The PDK used here is IHP SG13G2 with a modified .lib file: the timing, capacitance and power values were changed, while the .lef, .gds and wire RC files are unchanged. All results below are for the modified .lib, and differ from what the original PDK gives.

==> config.mk <==
export PLATFORM = ihp-sg13g2
export DESIGN_NAME = fetch_sequencer
export DESIGN_NICKNAME = d
export VERILOG_FILES = /design/src/rtl/nanorisc_pkg.sv /design/src/rtl/fetch_pc_next.sv /design/src/rtl/fetch_sequencer.sv
export SDC_FILE = /design/constraint.sdc
export NUM_CORES = 1
export LEC_CHECK = 0
export ABC_CLOCK_PERIOD_IN_PS = 800
export BUFFER_PORTS_ARGS = -buffer_cell sg13g2_buf_2
export CORE_MARGIN = 24
export CORE_UTILIZATION = 50
export CTS_CLUSTER_DIAMETER = 200
export DETAILED_ROUTE_END_ITERATION = 12
export LIB_FILES = /design/modified/sg13g2_stdcell_typ_1p20V_25C.lib
export PLACE_DENSITY = 0.81
export SLEW_MARGIN = 20
export SYNTH_ARGS = -nofsm -noshare
export SYNTH_HDL_FRONTEND = slang
export SYNTH_SLANG_ARGS = --single-unit
==> constraint.sdc <==
create_clock -name clock -period 0.8 [get_ports clock]
set_input_delay 0.12 -clock clock [delete_from_list [all_inputs] [get_ports clock]]
set_output_delay 0.12 -clock clock [all_outputs]
set_load 0.05 [all_outputs]
==> src/rtl/nanorisc_pkg.sv <==
// Shared NanoRisc types and constants used by the fetch path.
package nanorisc_pkg;

  localparam int ADDR_W  = 8;
  localparam int INSTR_W = 8;

  localparam logic [INSTR_W-1:0] HALT_OPCODE = 8'hFF;

  typedef logic [ADDR_W-1:0]  addr_t;
  typedef logic [INSTR_W-1:0] instr_t;

  typedef enum logic [1:0] {
    IDLE  = 2'd0,
    FETCH = 2'd1,
    HALT  = 2'd2
  } fetch_state_t;

endpackage

==> src/rtl/fetch_pc_next.sv <==
// Next-PC select for the fetch path: reset, redirect, increment or hold.
module fetch_pc_next
  import nanorisc_pkg::*;
#(
  parameter int                ADDR_W   = nanorisc_pkg::ADDR_W,
  parameter logic [ADDR_W-1:0] RESET_PC = '0
) (
  input  logic              reset,
  input  logic              branch_valid,
  input  logic [ADDR_W-1:0] branch_target,
  input  logic              advance,
  input  logic [ADDR_W-1:0] pc,
  output logic [ADDR_W-1:0] pc_next
);

  // Increment wraps naturally at ADDR_W bits.
  always_comb begin
    pc_next = pc;
    if (reset)
      pc_next = RESET_PC;
    else if (branch_valid)
      pc_next = branch_target;
    else if (advance)
      pc_next = pc + 1'b1;
  end

endmodule

==> src/rtl/fetch_sequencer.sv <==
// Program-counter controller for the instruction ROM, streaming bytes to decode.
// Halt-opcode detection is compiled in with FETCH_HALT_DETECT_EN.
//
// state | meaning
// IDLE  | reset or enable low; no capture
// FETCH | capturing one instruction per clock when the output slot frees
// HALT  | halt opcode captured; waits for a branch
module fetch_sequencer #(
  parameter int                 ADDR_W      = nanorisc_pkg::ADDR_W,
  parameter int                 INSTR_W     = nanorisc_pkg::INSTR_W,
  parameter logic [ADDR_W-1:0]  RESET_PC    = '0,
  parameter logic [INSTR_W-1:0] HALT_OPCODE = nanorisc_pkg::HALT_OPCODE
) (
  input  logic               clock,
  input  logic               reset,
  input  logic               enable,
  output logic [ADDR_W-1:0]  mem_address,
  input  logic [INSTR_W-1:0] mem_data,
  input  logic               branch_valid,
  input  logic [ADDR_W-1:0]  branch_target,
  output logic               instr_valid,
  input  logic               instr_ready,
  output logic [INSTR_W-1:0] instr_data,
  output logic [ADDR_W-1:0]  instr_pc,
  output logic               halted
);

  import nanorisc_pkg::*;

  fetch_state_t      state, next_state;
  logic [ADDR_W-1:0] pc, pc_next;
  logic              capture;
  logic              halt_hit;

  // A redirect always wins over a capture in the same cycle.
  assign capture = (state == FETCH) && enable && (!instr_valid || instr_ready) && !branch_valid;

`ifdef FETCH_HALT_DETECT_EN
  assign halt_hit = capture && (mem_data == HALT_OPCODE);
`else
  logic unused_halt_opcode;
  assign unused_halt_opcode = ^HALT_OPCODE;
  assign halt_hit = 1'b0;
`endif

  fetch_pc_next #(
    .ADDR_W   (ADDR_W),
    .RESET_PC (RESET_PC)
  ) u_pc_next (
    .reset         (reset),
    .branch_valid  (branch_valid),
    .branch_target (branch_target),
    .advance       (capture),
    .pc            (pc),
    .pc_next       (pc_next)
  );

  always_ff @(posedge clock) begin
    if (reset)
      state <= IDLE;
    else
      state <= next_state;
  end

  always_comb begin
    next_state = state;
    case (state)
      IDLE:    if (enable) next_state = FETCH;
      FETCH:   if (!enable) next_state = IDLE;
               else if (halt_hit) next_state = HALT;
      HALT:    if (branch_valid) next_state = FETCH;
      default: next_state = IDLE;
    endcase
  end

  always_comb begin
    halted = 1'b0;
`ifdef FETCH_HALT_DETECT_EN
    halted = (state == HALT);
`endif
  end

  always_ff @(posedge clock) begin
    pc <= pc_next;
    if (reset) begin
      instr_valid <= 1'b0;
      instr_data  <= '0;
      instr_pc    <= '0;
    end else if (branch_valid) begin
      instr_valid <= 1'b0;
    end else if (capture) begin
      instr_valid <= 1'b1;
      instr_data  <= mem_data;
      instr_pc    <= pc;
    end else if (instr_valid && instr_ready) begin
      instr_valid <= 1'b0;
    end
  end

  assign mem_address = pc;

endmodule
==> ihp-sg13g2_excerpts/config.mk <==
# Excerpt of ihp-sg13g2/config.mk
# A value set with ?= is a default, which the design's own settings replace.
export DONT_USE_CELLS += \
sg13g2_lgcp_1 \
sg13g2_sighold \
sg13g2_slgcp_1 \
sg13g2_dfrbp_2
export CORE_MARGIN ?= 17.5
export PLACE_DENSITY ?= 0.65
export MIN_ROUTING_LAYER    ?= Metal2
export MAX_ROUTING_LAYER    ?= Metal5
==> ihp-sg13g2_excerpts/tech.lef <==
# Excerpt of ihp-sg13g2/lef/sg13g2_tech.lef
LAYER Metal1
  TYPE ROUTING ;
  DIRECTION HORIZONTAL ;
  PITCH 0.42 ;
  WIDTH 0.16 ;
END Metal1
LAYER Metal2
  TYPE ROUTING ;
  DIRECTION VERTICAL ;
  PITCH 0.48 ;
  WIDTH 0.20 ;
END Metal2
LAYER Metal3
  TYPE ROUTING ;
  DIRECTION HORIZONTAL ;
  PITCH 0.42 ;
  WIDTH 0.20 ;
END Metal3
LAYER Metal4
  TYPE ROUTING ;
  DIRECTION VERTICAL ;
  PITCH 0.48 ;
  WIDTH 0.20 ;
END Metal4
LAYER Metal5
  TYPE ROUTING ;
  DIRECTION HORIZONTAL ;
  PITCH 0.42 ;
  WIDTH 0.20 ;
END Metal5
# Excerpt of ihp-sg13g2/lef/sg13g2_stdcell.lef
SITE CoreSite
  CLASS CORE ;
  SIZE 0.48 BY 3.78 ;
END CoreSite
==> ihp-sg13g2_excerpts/setRC.tcl <==
# Excerpt of ihp-sg13g2/setRC.tcl
# Resistance in kohm and capacitance in pF, per um of wire. Final timing uses extracted values instead.
set_layer_rc -layer Metal2 -resistance 2.53519E-03 -capacitance 1.69121E-04
set_layer_rc -layer Metal3 -resistance 1.54329E-03 -capacitance 1.82832E-04
set_layer_rc -layer Metal4 -resistance 6.31424E-04 -capacitance 1.66454E-04
set_layer_rc -layer Metal5 -resistance 6.84051E-04 -capacitance 8.57431E-05
set_wire_rc -signal -resistance 2.07259E-03 -capacitance 1.73072E-04
set_wire_rc -clock -resistance 2.48603E-03 -capacitance 1.44812E-04
==> ihp-sg13g2_excerpts/modified/cells.lib <==
/* Modified .lib (not the original IHP SG13G2 values) */
/* Excerpt of the modified library that the flow read. Cells: for some kinds of gate, the type with
   the most instances after synthesis of the first run. Some cells of the worst setup path after
   layout of the first run are included. Delay tables are given for some arcs of that path, cut to
   the rows and columns near its slews and loads. Further tables are examples, with their first few
   index points only. Other cells, attributes and tables are omitted. */
/* /design/modified/sg13g2_stdcell_typ_1p20V_25C.lib (modified) */
library (sg13g2_stdcell_typ_1p20V_25C) {
  delay_model : table_lookup;
  capacitive_load_unit (1,pf);
  leakage_power_unit : "1pW";
  time_unit : "1ns";
  voltage_unit : "1V";
  input_threshold_pct_fall : 50;
  input_threshold_pct_rise : 50;
  nom_voltage : 1.2;
  output_threshold_pct_fall : 50;
  output_threshold_pct_rise : 50;
  slew_lower_threshold_pct_fall : 20;
  slew_lower_threshold_pct_rise : 20;
  slew_upper_threshold_pct_fall : 80;
  slew_upper_threshold_pct_rise : 80;
  power_lut_template (POWER_7x7ds1) {
    variable_1 : input_transition_time;
    variable_2 : total_output_net_capacitance;
  }
  lu_table_template (TIMING_DELAY_7x7ds1) {
    variable_1 : input_net_transition;
    variable_2 : total_output_net_capacitance;
  }
  power_lut_template (passive_POWER_7x1ds1) {
    variable_1 : input_transition_time;
  }
  cell (sg13g2_a21oi_1) {
    area : 9.072;
    cell_leakage_power : 76.6996;
    pin (Y) {
      direction : "output";
      function : "!((A1*A2)+B1)";
      max_capacitance : 0.3;
      timing () {
        related_pin : "A1";
        timing_sense : negative_unate;
        timing_type : combinational;
        cell_rise (TIMING_DELAY_7x7ds1) {
          index_1 ("0.0186, 0.0966");
          index_2 ("0.001, 0.0234");
          values ( \
            "0.0295534, 0.112583", \
            "0.0457681, 0.133032" \
          );
        }
      }
      internal_power () {
        related_pin : "B1";
        rise_power (POWER_7x7ds1) {
          index_1 ("0.0186, 0.0966, 0.174");
          index_2 ("0.001, 0.0234");
          values ( \
            "0.00158744, 0.00190417", \
            "0.00154536, 0.00172801", \
            "0.00165437, 0.00167382" \
          );
        }
      }
    }
    pin (A1) {
      direction : "input";
      capacitance : 0.00367698;
      rise_capacitance : 0.00364282;
      fall_capacitance : 0.00371114;
    }
    pin (A2) {
      direction : "input";
      capacitance : 0.00372038;
      rise_capacitance : 0.0037769;
      fall_capacitance : 0.00366386;
    }
    pin (B1) {
      direction : "input";
      capacitance : 0.00351151;
      rise_capacitance : 0.00359754;
      fall_capacitance : 0.0034255;
    }
  }
  cell (sg13g2_buf_1) {
    area : 7.2576;
    cell_leakage_power : 70.6029;
    pin (X) {
      direction : "output";
      function : "A";
      max_capacitance : 0.3;
      timing () {
        related_pin : "A";
        timing_sense : positive_unate;
        timing_type : combinational;
        cell_rise (TIMING_DELAY_7x7ds1) {
          index_1 ("0.0186, 0.0966");
          index_2 ("0.001, 0.0234");
          values ( \
            "0.0457248, 0.10609", \
            "0.0763364, 0.13729" \
          );
        }
      }
    }
    pin (A) {
      direction : "input";
      capacitance : 0.00291977;
      rise_capacitance : 0.00295762;
      fall_capacitance : 0.00288192;
    }
  }
  cell (sg13g2_buf_4) {
    area : 14.5152;
    pin (X) {
      direction : "output";
      function : "A";
      max_capacitance : 1.2;
      timing () {
        related_pin : "A";
        timing_sense : positive_unate;
        timing_type : combinational;
        cell_rise (TIMING_DELAY_7x7ds1) {
          index_1 ("0.0186, 0.0966, 0.174");
          index_2 ("0.001, 0.0936");
          values ( \
            "0.0651937, 0.134754", \
            "0.103557, 0.174206", \
            "0.130703, 0.203627" \
          );
        }
      }
    }
    pin (A) {
      direction : "input";
      capacitance : 0.00477577;
      rise_capacitance : 0.00497837;
      fall_capacitance : 0.00457319;
    }
  }
  cell (sg13g2_dfrbpq_1) {
    area : 48.9888;
    cell_leakage_power : 454.359;
    pin (Q) {
      direction : "output";
      function : "IQ";
      max_capacitance : 0.3;
      timing () {
        related_pin : "CLK";
        timing_sense : non_unate;
        timing_type : rising_edge;
        cell_rise (TIMING_DELAY_7x7ds1) {
          index_1 ("0.0186, 0.0966");
          index_2 ("0.001, 0.0234");
          values ( \
            "0.114108, 0.161736", \
            "0.141535, 0.189582" \
          );
        }
      }
    }
    pin (CLK) {
      direction : "input";
      capacitance : 0.00398834;
      rise_capacitance : 0.00427586;
      fall_capacitance : 0.00365289;
      internal_power () {
        rise_power (passive_POWER_7x1ds1) {
          index_1 ("0.0186, 0.0966, 0.174");
          values ( \
            "0.0122619, 0.0118332, 0.0118625" \
          );
        }
      }
    }
    pin (D) {
      direction : "input";
      capacitance : 0.00204425;
      rise_capacitance : 0.00202972;
      fall_capacitance : 0.0020588;
    }
    pin (RESET_B) {
      direction : "input";
      capacitance : 0.00732479;
      rise_capacitance : 0.00733909;
      fall_capacitance : 0.00731287;
    }
    ff (IQ,IQN) {
      clear : "RESET_B'";
      clocked_on : "CLK";
      next_state : "D";
    }
  }
  cell (sg13g2_inv_1) {
    area : 5.4432;
    cell_leakage_power : 43.4722;
    pin (Y) {
      direction : "output";
      function : "!(A)";
      max_capacitance : 0.3;
      timing () {
        related_pin : "A";
        timing_sense : negative_unate;
        timing_type : combinational;
        cell_rise (TIMING_DELAY_7x7ds1) {
          index_1 ("0.0186, 0.0966, 0.174");
          index_2 ("0.001, 0.0234, 0.039");
          values ( \
            "0.0187139, 0.0772562, 0.116605", \
            "0.0362484, 0.115915, 0.156831", \
            "0.045008, 0.146537, 0.192226" \
          );
        }
      }
    }
    pin (A) {
      direction : "input";
      capacitance : 0.0028101;
      rise_capacitance : 0.00286082;
      fall_capacitance : 0.0027594;
    }
  }
  cell (sg13g2_nand2_1) {
    area : 7.2576;
    cell_leakage_power : 52.8096;
    pin (Y) {
      direction : "output";
      function : "!(A*B)";
      max_capacitance : 0.3;
      timing () {
        related_pin : "A";
        timing_sense : negative_unate;
        timing_type : combinational;
        cell_rise (TIMING_DELAY_7x7ds1) {
          index_1 ("0.0186, 0.0966, 0.174");
          index_2 ("0.001, 0.0234");
          values ( \
            "0.0184016, 0.0703568", \
            "0.0354015, 0.104906", \
            "0.0438852, 0.132279" \
          );
        }
      }
      internal_power () {
        related_pin : "B";
        rise_power (POWER_7x7ds1) {
          index_1 ("0.0186, 0.0966");
          index_2 ("0.001, 0.0234, 0.039");
          values ( \
            "0.00184142, 0.0019807, 0.0019574", \
            "0.00169741, 0.0018522, 0.0018571" \
          );
        }
      }
    }
    pin (A) {
      direction : "input";
      capacitance : 0.00274163;
      rise_capacitance : 0.00278126;
      fall_capacitance : 0.00270201;
    }
    pin (B) {
      direction : "input";
      capacitance : 0.00282921;
      rise_capacitance : 0.00294123;
      fall_capacitance : 0.00271719;
    }
  }
  cell (sg13g2_nor4_1) {
    area : 10.8864;
    cell_leakage_power : 96.7689;
    pin (Y) {
      direction : "output";
      function : "!(A+B+C+D)";
      max_capacitance : 0.3;
      timing () {
        related_pin : "A";
        timing_sense : negative_unate;
        timing_type : combinational;
        cell_rise (TIMING_DELAY_7x7ds1) {
          index_1 ("0.0186, 0.0966, 0.174");
          index_2 ("0.001, 0.0234");
          values ( \
            "0.081109, 0.267821", \
            "0.0988127, 0.286071", \
            "0.110608, 0.299587" \
          );
        }
      }
    }
    pin (A) {
      direction : "input";
      capacitance : 0.00421132;
      rise_capacitance : 0.00416288;
      fall_capacitance : 0.00425974;
    }
    pin (B) {
      direction : "input";
      capacitance : 0.00423423;
      rise_capacitance : 0.00422136;
      fall_capacitance : 0.00424709;
    }
    pin (C) {
      direction : "input";
      capacitance : 0.00419099;
      rise_capacitance : 0.0042105;
      fall_capacitance : 0.00417146;
    }
    pin (D) {
      direction : "input";
      capacitance : 0.00399395;
      rise_capacitance : 0.00412349;
      fall_capacitance : 0.00386443;
    }
  }
  cell (sg13g2_o21ai_1) {
    area : 9.072;
    cell_leakage_power : 122.841;
    pin (Y) {
      direction : "output";
      function : "!((A1+A2)*B1)";
      max_capacitance : 0.3;
      timing () {
        related_pin : "A1";
        timing_sense : negative_unate;
        timing_type : combinational;
        cell_rise (TIMING_DELAY_7x7ds1) {
          index_1 ("0.0186, 0.0966");
          index_2 ("0.001, 0.0234");
          values ( \
            "0.0407733, 0.136412", \
            "0.0581625, 0.15618" \
          );
        }
      }
    }
    pin (A1) {
      direction : "input";
      capacitance : 0.00397843;
      rise_capacitance : 0.00408773;
      fall_capacitance : 0.00386913;
    }
    pin (A2) {
      direction : "input";
      capacitance : 0.00394191;
      rise_capacitance : 0.0041625;
      fall_capacitance : 0.00372132;
    }
    pin (B1) {
      direction : "input";
      capacitance : 0.00378736;
      rise_capacitance : 0.00389355;
      fall_capacitance : 0.00368118;
    }
  }
  cell (sg13g2_or3_1) {
    area : 12.7008;
    cell_leakage_power : 95.0999;
    pin (X) {
      direction : "output";
      function : "(A+B+C)";
      max_capacitance : 0.3;
      timing () {
        related_pin : "A";
        timing_sense : positive_unate;
        timing_type : combinational;
        cell_rise (TIMING_DELAY_7x7ds1) {
          index_1 ("0.0186, 0.0966, 0.174");
          index_2 ("0.001, 0.0234, 0.039");
          values ( \
            "0.0645564, 0.132197, 0.175907", \
            "0.105442, 0.173477, 0.217147", \
            "0.133239, 0.202366, 0.245998" \
          );
        }
      }
    }
    pin (A) {
      direction : "input";
      capacitance : 0.00256829;
      rise_capacitance : 0.00257876;
      fall_capacitance : 0.00255782;
    }
    pin (B) {
      direction : "input";
      capacitance : 0.00250235;
      rise_capacitance : 0.00253874;
      fall_capacitance : 0.00246597;
    }
    pin (C) {
      direction : "input";
      capacitance : 0.00237905;
      rise_capacitance : 0.0024744;
      fall_capacitance : 0.00228371;
    }
  }
  cell (sg13g2_tiehi) {
    area : 7.2576;
    cell_leakage_power : 44.1302;
    pin (L_HI) {
      direction : "output";
      function : "1";
    }
  }
  cell (sg13g2_xnor2_1) {
    area : 14.5152;
    cell_leakage_power : 190.872;
    pin (Y) {
      direction : "output";
      function : "!(A^B)";
      max_capacitance : 0.3;
      timing () {
        related_pin : "A";
        timing_sense : non_unate;
        timing_type : combinational;
        cell_rise (TIMING_DELAY_7x7ds1) {
          index_1 ("0.0186, 0.0966, 0.174");
          index_2 ("0.001, 0.0234");
          values ( \
            "0.0326377, 0.111849", \
            "0.0491627, 0.13115", \
            "0.0594283, 0.14782" \
          );
        }
      }
    }
    pin (A) {
      direction : "input";
      capacitance : 0.00567801;
      rise_capacitance : 0.00571153;
      fall_capacitance : 0.00564449;
    }
    pin (B) {
      direction : "input";
      capacitance : 0.00513919;
      rise_capacitance : 0.00516071;
      fall_capacitance : 0.00511768;
    }
  }
}
(results with the modified .lib)
# Use of the excerpt's cells after synthesis of the first run
[synth_cell_usage] cell_type="dfrbpq_1" count=26 area_um2=1273.7
[synth_cell_usage] cell_type="a21oi_1" count=24 area_um2=217.7
[synth_cell_usage] cell_type="nand2_1" count=19 area_um2=137.9
[synth_cell_usage] cell_type="o21ai_1" count=8 area_um2=72.6
[synth_cell_usage] cell_type="xnor2_1" count=7 area_um2=101.6
[synth_cell_usage] cell_type="nor4_1" count=4 area_um2=43.5
[synth_cell_usage] cell_type="buf_1" count=4 area_um2=29.0
[synth_cell_usage] cell_type="inv_1" count=4 area_um2=21.8
[synth_cell_usage] cell_type="buf_4" count=2 area_um2=29.0
[synth_cell_usage] cell_type="or3_1" count=1 area_um2=12.7
[synth_cell_usage] cell_type="tiehi" count=1 area_um2=7.3
[synth_cell_usage] cell_type="types not in the excerpt (12)" count=34 area_um2=339.3
[synth_cell_usage] cell_type="total" count=134 area_um2=2286.1

# Cell delays on the worst setup path of the routed design of the first run
# With extracted wires. A load is pins plus wire; the timer also models wire resistance, so a delay can differ from the table's value at that load.
[layout_launch] kind="flip-flop to output port" launch_clk_at_ns=0.1998
[layout_arcs] cell_type="dfrbpq_1" arc="CLK to Q" edges="rise to rise" wire_delay_in_ns=0.0000 input_transition_ns=0.0837 output_load_pF=0.0147 arc_delay_ns=0.1662
[layout_arcs] cell_type="buf_1" arc="A to X" edges="rise to rise" wire_delay_in_ns=0.0001 input_transition_ns=0.0497 output_load_pF=0.0193 arc_delay_ns=0.1074
[layout_arcs] cell_type="buf_4" arc="A to X" edges="rise to rise" wire_delay_in_ns=0.0003 input_transition_ns=0.0795 output_load_pF=0.0530 arc_delay_ns=0.1342
[layout_path_end] arrival_ns=0.6088 t_required_ns=0.6800 path_slack_ns=0.0712

(results with the modified .lib)
==> impl_metrics.toml, run 1 <==
[floorplan]
die_h_um = 116
taps = 0
dieWidth_um = 116
num_io_pins = 47
rows = 17
placeableCoreArea_sq_um = 4320
initial_utilization_pct = 52.9
die_area_sq_um = 13400

[hold_path]
min_from = "enable"
holdPathEnd = "state[0]$_SDFFE_PP0P_"
min_path_type = "in -> reg"
min_path_cells = 2

[sta]
drv_fanout = 0
slew_headroom_pct = 92.4
fmax_mhz = 1370
rsz0062_at_grt = "false"
drv_slew = 0
post-route-min-period_ps = 729
period_share_pct = 91.1
post-route-worst-setup-slack_ps = 71.2
tightestPinTransition_ps = 192
finalSetupViolations = 0
fin_skew_ps = 1.21
hold_viol_final = 0
tns_ps = 0

[final_layout]
diodes = 0
final_cells = 215
layout-drive-gt1-share_pct = 27.9
area_delta_synth_final_pct = 30.9
finalNetCount = 236

[route]
num_vias = 1084
viasPerCell = 5.04
wl_um = 4550
drt_pre_antenna_iters = 4
drc_errors = 0
routedWlPerCell_um = 21.2
drt_iter0_drc = 115
ant_nets = 0

[critical_path]
worstPathCellList = "buf_1, buf_4"
critPathCaptureType = "primary output"
slowest_delay_ps = 170
crit_required_ps = 680
reg2reg_depth = 5
critPathSlowestCell = "dfrbpq_1"
cp_max_fo = 4
r2r_slack_ps = 80
cp-start-kind = "flop"
timing.rr.start = "instr_valid$_SDFFE_PP0P_"
crit_arrival_ps = 610
critPathKind = "reg -> out"
r2r_end = "mem_address[5]$_SDFFE_PP0P_"

[placed_design]
dpl_worst_slack_ps = 26.0
dp.cells = 207
dpl.hpwl_um = 3800
routabilityCongestion = 0.497
port_buffers = 45

[yosys]
yosysSeqAreaShare_pct = 55.7
ys_ff_latch = 26
avgSynthCellArea_sq_um = 17.1
synth_area_sq_um = 2290
ys_types = 23
netlist_instances = 134
ys_warn_count = 1

[clocking]
clk_path_buf_depth = 2
clock_latency_ps = 200
clk_pin_slew_ps = 80
cts_sinks = 26
h-tree-depth = 2
numCtsBuffers = 5
cts_tree = "built"
hold_buffers = 0
cts-root-buf = "buf_2"

[power_and_ir_drop]
power_mw = 2.76
p_leak_nw = 75.8
ir_drop_mv = 7.74
power_density_nw_per_um2 = 923

[grt]
grt_max_degree = 9
antenna_found_initial = 0
grt_pass1_wl_um = 7240
grtUsageTotal_pct = 4.84
grt_pass1_vias = 1145
overflow = 0

[status]
outcome = "complete, no violations"

[run]
cap_violations = 0
registers in the layout (all words and copies together) (netlist names):
register / count
instr_data: 8
instr_pc: 8
instr_valid: 1
mem_address: 8
state: 1
where the power goes:
group,switching (mW),internal [mW]
clock network,0.335,0.176
logic,0.170,0.0764
registers,0.0264,1.98
critical path: cells and delay by family (launching register included):
family,cells,cell delay (ps)
buf+inv,2,240
flops,1,170
Yosys cell counts:
| cell | count | area (sq um) |
|---|---|---|
| dfrbpq_1 | 26 | 1270 |
| a21oi_1 | 24 | 218 |
| nand2_1 | 19 | 138 |
| nand2b_1 | 16 | 145 |
| o21ai_1 | 8 | 72.6 |
| xnor2_1 | 7 | 102 |
| buf_1 | 4 | 29.0 |
| inv_1 | 4 | 21.8 |
| nor3_1 | 4 | 36.3 |
| nor4_1 | 4 | 43.5 |
| buf_2 | 3 | 27.2 |
| buf_4 | 2 | 29.0 |
| nand3_1 | 2 | 18.1 |
| nor2b_1 | 2 | 18.1 |
| a21o_1 | 1 | 12.7 |
| buf_8 | 1 | 23.6 |
| nand2_2 | 1 | 10.9 |
| nand4_1 | 1 | 10.9 |
| nor2b_2 | 1 | 12.7 |
| nor3_2 | 1 | 16.3 |
| or3_1 | 1 | 12.7 |
| tiehi | 1 | 7.26 |
| tielo | 1 | 7.26 |
area by class of cell:
class                           count  area (sq um)
Multi-Input combinational cell     92           878
Inverter                            4          21.8
Sequential cell                    26          1270
Timing Repair Buffer               59           548
Clock buffer                        7          74.4
Fill cell                         204          1330
Tie cell                           27           196
what timing repair did:
action	CTS	global route
gates resized for setup	0	2
setup buffers	0	1
setup endpoints to repair	0	2
metal layers:
metal / global-route usage (%) / vias to the layer above / wire length, um
Metal5: 0 / - / 0
Metal4: 0 / 0 / 16
Metal3: 7.57 / 6 / 2000
Metal2: 12.3 / 479 / 2540
Metal1: - / 599 / -
worst max path at each step:
stage | end | slack (ps) | start | cells after the start
floorplan | mem_address[7]$_SDFFE_PP0P_ | 50 | mem_address[1]$_SDFFE_PP0P_ | 5
global placement | mem_address[5]$_SDFFE_PP0P_ | 70 | enable | 6
detailed placement | mem_address[6]$_SDFFE_PP0P_ | 30 | enable | 6
CTS | mem_address[0] | 40 | mem_address[0]$_SDFFE_PP0P_ | 2
global route | mem_address[0] | 10 | mem_address[0]$_SDFFE_PP0P_ | 2
finish | mem_address[0] | 70 | mem_address[0]$_SDFFE_PP0P_ | 2
through the flow:
stage | utilization, % | instance area [sq um] | hold slack (ps)
finish | 69.3 | 2990 | 41.5
CTS | 68.6 | 2960 | 35.7
global route | 69.3 | 2990 | 16.1
detailed placement | 66.8 | 2890 | 213
floorplan | - | 2470 | 162
global placement | 66.8 | 2890 | 209
logic make-up after synthesis:
| kind of cell | after synthesis | synth area share [%] |
|---|---|---|
| other | 2 | 0.635 |
| AND/OR/NAND/NOR | 52 | 20.2 |
| flip-flops | 26 | 55.7 |
| AO/OA/AOI/OAI | 33 | 13.3 |
| XOR/XNOR | 7 | 4.44 |
| buffers and inverters | 14 | 5.71 |
placed cells by master, fill, tap and decap left out:
| cell type | synthesis | routed |
|---|---|---|
| buf_2 | 3 | 50 |
| dfrbpq_1 | 26 | 26 |
| tiehi | 1 | 26 |
| a21oi_1 | 24 | 24 |
| nand2_1 | 19 | 19 |
| nand2b_1 | 16 | 16 |
| buf_1 | 4 | 10 |
| o21ai_1 | 8 | 8 |
| xnor2_1 | 7 | 7 |
| buf_4 | 2 | 5 |
| inv_1 | 4 | 4 |
| nor3_1 | 4 | 4 |
| nor4_1 | 4 | 3 |
| nand3_1 | 2 | 2 |
| nor2b_1 | 2 | 2 |
| nor2b_2 | 1 | 1 |
| nand2_2 | 1 | 1 |
| nor3_2 | 1 | 1 |
| nand4_1 | 1 | 1 |
| nor4_2 | 0 | 1 |
| or3_1 | 1 | 1 |
| a21o_1 | 1 | 1 |
| tielo | 1 | 1 |
| buf_8 | 1 | 1 |
Note: power is estimated with default switching activity, not from simulation.
==> run 2: changes to the inputs <==
- ABC_CLOCK_PERIOD_IN_PS: 800 -> 900
- CORE_UTILIZATION: 50 -> 54
- PLACE_DENSITY: 0.81 -> 0.87
- clock period: 0.8 -> 0.9 ns (I/O delays scaled with it)
(results with the modified .lib)
==> run 2 against run 1 <==
Flip-flop and latch count did not move. Core utilization rose by 5.5 points. Combinational power fell by 12%. Global-route usage rose by 0.83 points. Largest power group unchanged. Critical path type is now reg -> reg. Critical path depth rose by 3. Clock power fell by 9.2%. Total power fell by 11%. Die area fell by 4.4%. First-iteration DRC count fell by 45%. Worst setup slack improved by 81 ps.
==> impl_metrics.toml, run 2 (same netlist as run 1, synthesis figures left out) <==
[status]
outcome = "complete, no violations"

[floorplan]
initial_utilization_pct = 58.3
placeableCoreArea_sq_um = 3920
rows = 16
taps = 0
dieWidth_um = 113
die_area_sq_um = 12800
num_io_pins = 47
die_h_um = 113

[placed_design]
dpl.hpwl_um = 4100
routabilityCongestion = 0.543
port_buffers = 45
placed_area_sq_um = 2860

[route]
ant_nets = 0
wirelength_metal2_um = 2640
drt_pre_antenna_iters = 4
wl_metal4_um = 234
highest_layer = "Metal4"
routedWlPerCell_um = 23.2
drc_errors = 0
viasPerCell = 5.23
wl_um = 4900
num_vias = 1103
wl_metal3_um = 2030
drt_iter0_drc = 63

[final_layout]
area_delta_synth_final_pct = 28.2
diodes = 0
postLayoutCellArea_sq_um = 2930
mostFrequentLayoutCells = "buf_2 (50), dfrbpq_1 (26), tiehi (26)"
mostFrequentLayoutCell = "buf_2"
finalNetCount = 232
layout-drive-gt1-share_pct = 26.5

[sta]
hold_viol_final = 0
rsz0062_at_grt = "false"
tns_ps = 0
finalSetupViolations = 0
drv_slew = 0
slew_headroom_pct = 92.2
period_share_pct = 83.1
tightestPinTransition_ps = 195
drv_fanout = 0
post-route-min-period_ps = 748
fin_skew_ps = 3.55
fmax_mhz = 1340

[critical_path]
crit_arrival_ps = 870
critPathKind = "reg -> reg"
cp_max_fo = 8
critPathSlowestCell = "or3_1"
cp-start-kind = "flop"
crit_required_ps = 1030
worstPathCellList = "nand2_2, buf_1, or3_1, a21o_1, a21oi_1"
critPathCaptureType = "flop"
slowest_delay_ps = 160

[power_and_ir_drop]
ir_drop_mv = 5.43
p_leak_nw = 57.2
power_density_nw_per_um2 = 841

[run]
cap_violations = 0

[clocking]
cts_sinks = 26
hold_buffers = 0
cts_setup_buffers = 0
cts_tree = "built"
cts-root-buf = "buf_2"
numCtsBuffers = 5
h-tree-depth = 2
clk_pin_slew_ps = 90
clock_latency_ps = 210
clk_path_buf_depth = 2
cts-resized-gates = 0

[grt]
grt_pass1_wl_um = 7700
grtUsageTotal_pct = 5.66
antenna_found_initial = 0
grt_pass1_vias = 1138
overflow = 0
grt_max_degree = 9

[hold_path]
min_path_type = "in -> reg"
run 2: per-stage QoR:
step           std cells  power (mW)  utilization, %  hold slack [ps]  worst slack (ps)
3_3_place_gp         204        2.03            72.9              209               139
3_5_place_dp         204        2.04            72.9              213               123
2_1_floorplan        159        1.96               -              177               154
4_1_cts              211        2.47            74.8             42.5               149
5_1_grt              211        2.54            74.8             20.1              64.8
6_report             211        2.46            74.8             48.8               152
run 2: layer usage:
| layer | track usage, % | vias up |
|---|---|---|
| Metal5 | 0 | - |
| Metal4 | 0 | 0 |
| Metal3 | 8.08 | 35 |
| Metal2 | 15.4 | 478 |
| Metal1 | - | 590 |
run 2: area by class of cell:
class / count / area [sq um]
tie cells: 27 / 196
fillers: 182 / 989
inverters: 4 / 21.8
flip-flops and latches: 26 / 1270
clock buffers: 7 / 74.4
multi-input cells: 92 / 867
repair buffers: 55 / 497
run 2: worst max-delay path, delay by kind of cell (launching register included):
kind	cells	cell delay [ps]
and+or+nand+nor	2	230
buffers and inverters	1	150
DFF	1	150
AOI/OAI and AO/OA	2	130
run 2: path summary, 6_finish.rpt:
kind,start,end,slack (ps),cells past startpoint
setup reg to reg,state[0]$_SDFFE_PP0P_,mem_address[0]$_SDFFE_PP0P_,150,5
hold reg to reg,instr_pc[0]$_SDFFE_PP0P_,instr_pc[0]$_SDFFE_PP0P_,230,2
hold / removal,mem_data[7],instr_data[7]$_SDFFE_PP0P_,50,3
setup / recovery,state[0]$_SDFFE_PP0P_,mem_address[0]$_SDFFE_PP0P_,150,5
run 2: power breakdown:
part,internal (mW),switching [mW]
logic,0.0655,0.151
clock network,0.156,0.308
registers,1.76,0.0257
total,1.98,0.485
